File: src/rtl/instruction_fetch.sv
// rtl/instruction_fetch.sv - fetch sequencer: PC-addressed memory read into IR with ready/valid handshake
// Holds the IR with a valid flag until decode acks; branches during a fetch are deferred to its completion.
module instruction_fetch #(
  parameter int ADDR_W   = 9,
  parameter int MAX_WAIT = 16
) (
  input  logic              clk,
  input  logic              clr,
  input  logic              start,
  input  logic              branch_load,
  input  logic [31:0]       branch_target,
  input  logic              mem_ready,
  input  logic [31:0]       mem_data_in,
  input  logic              ir_ack,
  output logic [ADDR_W-1:0] mem_addr,
  output logic              mem_read,
  output logic [31:0]       pc,
  output logic [31:0]       ir,
  output logic              ir_valid,
  output logic              busy,
  output logic              fetch_err
);

  typedef enum logic [1:0] {IDLE, ADDR, WAIT, HOLD} state_t;

  // The timeout fires on the MAX_WAIT-th consecutive WAIT edge without mem_ready.
  localparam logic [7:0] WAIT_LAST = 8'(MAX_WAIT - 1);

  state_t      state;
  state_t      next_state;
  logic [7:0]  wait_cnt;
  logic        br_pend;
  logic [31:0] br_tgt;
  logic        redirect_valid;
  logic [31:0] redirect_pc;
  logic        wait_expired;

  always_ff @(posedge clk) begin
    if (!clr) state <= IDLE;
    else      state <= next_state;
  end

  always_comb begin
    next_state = state;
    case (state)
      IDLE: if (start) next_state = ADDR;
      ADDR: next_state = WAIT;
      WAIT: begin
        if (mem_ready)         next_state = HOLD;
        else if (wait_expired) next_state = IDLE;
      end
      HOLD: if (ir_ack) next_state = start ? ADDR : IDLE;
      default: next_state = IDLE;
    endcase
  end

  // A branch arriving on the completing edge itself wins over an older pending one.
  always_comb begin
    busy           = (state == ADDR) || (state == WAIT);
    wait_expired   = (wait_cnt == WAIT_LAST);
    redirect_valid = branch_load || br_pend;
    redirect_pc    = branch_load ? branch_target : br_tgt;
  end

  always_ff @(posedge clk) begin
    if (!clr) begin
      pc        <= '0;
      ir        <= '0;
      ir_valid  <= 1'b0;
      mem_read  <= 1'b0;
      mem_addr  <= '0;
      fetch_err <= 1'b0;
      wait_cnt  <= '0;
      br_pend   <= 1'b0;
      br_tgt    <= '0;
    end else begin
      case (state)
        IDLE: begin
          if (branch_load) pc <= branch_target;
          if (start)       fetch_err <= 1'b0;
        end
        ADDR: begin
          mem_addr <= pc[ADDR_W-1:0];
          mem_read <= 1'b1;
          wait_cnt <= '0;
          if (branch_load) begin
            br_pend <= 1'b1;
            br_tgt  <= branch_target;
          end
        end
        WAIT: begin
          if (mem_ready) begin
            ir       <= mem_data_in;
            ir_valid <= 1'b1;
            mem_read <= 1'b0;
            pc       <= redirect_valid ? redirect_pc : pc + 32'd1;
            br_pend  <= 1'b0;
          end else if (wait_expired) begin
            fetch_err <= 1'b1;
            mem_read  <= 1'b0;
            br_pend   <= 1'b0;
            if (redirect_valid) pc <= redirect_pc;
          end else begin
            wait_cnt <= wait_cnt + 8'd1;
            if (branch_load) begin
              br_pend <= 1'b1;
              br_tgt  <= branch_target;
            end
          end
        end
        HOLD: begin
          if (branch_load) pc <= branch_target;
          if (ir_ack)      ir_valid <= 1'b0;
        end
        default: ;
      endcase
    end
  end

endmodule
File: config.mk
export PLATFORM = ihp-sg13g2
export DESIGN_NAME = instruction_fetch
export DESIGN_NICKNAME = d
export VERILOG_FILES = /design/src/rtl/instruction_fetch.sv
export SDC_FILE = /design/constraint.sdc
export NUM_CORES = 1
export LEC_CHECK = 0
export BUFFER_PORTS_ARGS = -buffer_cell sg13g2_buf_2
export CORE_MARGIN = 20
export CORE_UTILIZATION = 40
export CTS_CLUSTER_SIZE = 7
export DETAILED_ROUTE_END_ITERATION = 10
export SYNTH_ARGS = -nofsm -noshare
export SYNTH_HDL_FRONTEND = slang
export SYNTH_SLANG_ARGS = --single-unit
File: constraint.sdc
create_clock -name clk -period 1.4 [get_ports clk]
set_input_delay 0.07 -clock clk [delete_from_list [all_inputs] [get_ports clk]]
set_output_delay 0.07 -clock clk [all_outputs]
set_load 0.005 [all_outputs]
==> results.json <==
{
  "status": "finished with violations",
  "violations": "fanout limit",
  "grt_overflow_total": 0,
  "fin_crit_ns": 1.34,
  "leakage_nw": 879,
  "startpoint": "pc[2]$_SDFFE_PN0P_",
  "nFillCells": 1581,
  "dr.pass1.iters": 4,
  "dpl_cell_area_mm2": 0.0147,
  "p_int_mw": 8.85,
  "dpl.hpwl_um": 22700,
  "wirelength_um": 30700,
  "setup-tns-final_ns": 0,
  "root_buffer": "buf_8",
  "synth_cells": 764,
  "clk_pin_slew_ns": 0.02,
  "grt_pass1_vias": 7033,
  "clock_path_buffers": 3,
  "layout_common_cells": "160 x buf_2, 119 x tiehi, 118 x dfrbpq_1",
  "min_period_over_period_pct": 95.6,
  "sw_frac_of_total_pct": 19.1,
  "drive_gt1_share_pct": 20.0,
  "final_cells": 1228,
  "taps": 0,
  "drv_slew": 0,
  "die_area_mm2": 0.0460,
  "tightest_slew_ns": 0.247,
  "worstPathRequired_ns": 1.64,
  "synth_top_area_share_pct": 47.9,
  "p_comb_share_pct": 11.0,
  "yosysUniqueCellTypes": 36,
  "grt_max_degree": 17,
  "max_slew_margin_pct": 90.1,
  "hp-class": "in -> reg",
  "clock_power_share_pct": 43.6,
  "synth_top_cell_by_area": "dfrbpq_1",
  "die_w_um": 214,
  "die_h_um": 214,
  "yosys_register_bits": 119,
  "p_sw_mw": 2.08,
  "vias_per_cell": 5.49,
  "grtUsageTotal_pct": 8.89,
  "tritoncts": "done",
  "finClkSkew_ns": 0.00388,
  "drc": 0,
  "ant_nets": 0,
  "synthTopCellsByArea": "dfrbpq_1 48%, a21oi_1 6.6%, o21ai_1 5.8%",
  "seq_power_share_pct": 45.4,
  "hold_viol_final": 0,
  "syn_to_final_growth_pct": 44.2,
  "critPathLaunchType": "flop",
  "hp-start": "mem_ready",
  "synth_area_mm2": 0.0122,
  "syn_area_per_cell_um2": 15.9,
  "cts_htree_levels": 5,
  "placed_cells": 1089,
  "yosysWarningCount": 1,
  "core-area_mm2": 0.0296,
  "path_class": "reg -> reg",
  "antenna_found_initial": 0,
  "maxCapViolCount": 0,
  "port_buffers": 146,
  "p_per_area_mw_per_mm2": 623,
  "clock_latency_ns": 0.37,
  "routabilityCongestion": 0.507,
  "rsz0062_at_grt": "true",
  "mostFrequentLayoutCell": "buf_2",
  "core.rowCount": 45,
  "drt_iter0_drc": 297,
  "diodes": 0,
  "cp_max_fo": 4,
  "final_cell_area_mm2": 0.0176,
  "cts_buffers": 49,
  "initial_core_util_pct": 41.1,
  "routedWlPerCell_um": 25.0,
  "seq_area_frac_synth_pct": 47.9,
  "ios": 147,
  "max_freq_mhz": 747,
  "vias": 6739,
  "peakVddDrop_v": 0.00782,
  "arrival_ns": 1.57,
  "grt_pass1_wl_um": 46900,
  "drv_fanout": 1,
  "clock-sinks": 119,
  "setup_viol": 0,
  "r2r_start": "pc[2]$_SDFFE_PN0P_",
  "nNetsFinal": 1291,
  "end_kind": "flop"
}
==> metal layers <==
metal   vias up  part of all wire (%)  track usage, %  routed length, um
Metal5        -                  0.12               0                 36
Metal4        3                   4.2           0.368               1290
Metal3      131                    45            14.5              14000
Metal2     3017                    50            21.4              15400
Metal1     3588                     -               -                  -
==> power by group through the flow <==
stage	registers, mW	logic [mW]	clock network [mW]
floorplan	5.00	0.621	0
global placement	4.99	1.06	0
detailed placement	5.00	1.06	0
CTS	4.96	1.19	4.81
global route	4.98	1.33	5.00
finish	4.97	1.20	4.77
==> what timing repair did <==
item	4_1_cts	5_1_grt
endpoints found under the hold margin	80	0
setup endpoints to repair	7	63
resized for setup	0	17
setup buffers	1	11
hold buffers	69	0
pin swaps	2	13
==> synth_stat cells, drive strengths merged <==
master,count
a22oi,8
nand2b,7
nor2b,10
mux2,38
nor4,13
a221oi,16
and3,9
nand3b,2
and2,48
buf,69
a21oi,88
o21ai,78
inv,27
nand2,75
or4,3
nor3,10
xor2,1
nor2,41
a21o,11
nand3,68
or3,1
dfrbpq,119
or2,4
and4,5
nand4,12
tiehi,1
==> registers in the layout, summed over array words and instances (netlist names) <==
name	flops
br_tgt	32
ir	32
pc	32
mem_addr	9
wait_cnt	8
state	2
br_pend	1
fetch_err	1
ir_valid	1
mem_read	1
==> worst max-delay path: stages, from the launching register on <==
cell      delay, ns
dfrbpq_1       0.18
nand3_1        0.09
buf_4          0.10
or4_1          0.28
nor4_2         0.22
and3_1         0.18
a22oi_1        0.08
a21oi_1        0.07
==> stage by stage <==
step / hold WS, ns / power (mW) / setup WS, ns / util (%)
finish: 0.0717 / 10.9 / 0.0610 / 59.2
global route: 0.0683 / 11.3 / -0.0332 / 59.2
CTS: 0.0489 / 11.0 / 0.0159 / 58.7
detailed placement: 0.251 / 6.06 / -0.00820 / 49.6
global placement: 0.248 / 6.05 / 0.0314 / 49.6
floorplan: 0.179 / 5.62 / 0.0345 / -
==> worst paths after layout <==
path	slack, ns	cells after the start	to
worst max-delay path	0.06	7	pc[23]$_SDFFE_PN0P_
worst min-delay path	0.07	4	state[1]$_SDFFE_PN0P_
worst max register to register	0.06	7	pc[23]$_SDFFE_PN0P_
worst min register to register	0.29	1	wait_cnt[6]$_SDFFE_PN0P_
==> cell families after synthesis <==
group	Yosys count	share of synthesized area [%]
AO/OA/AOI/OAI	201	16.1
XOR/XNOR	1	0.119
buffers and inverters	96	7.17
flip-flops	119	47.9
multiplexers	38	5.66
other	1	0.0596
AND/OR/NAND/NOR	308	23.0
==> layout make-up <==
type | instances | area, um2 | share of cell area, %
inverters | 27 | 147 | 0.837
clock buffers | 49 | 1500 | 8.57
multi-input cells | 548 | 5520 | 31.4
flip-flops and latches | 119 | 5830 | 33.2
repair buffers | 357 | 3650 | 20.8
clock inverters | 9 | 49.0 | 0.279
tie cells | 119 | 864 | 4.92
Note: power is estimated with default switching activity, not from simulation.
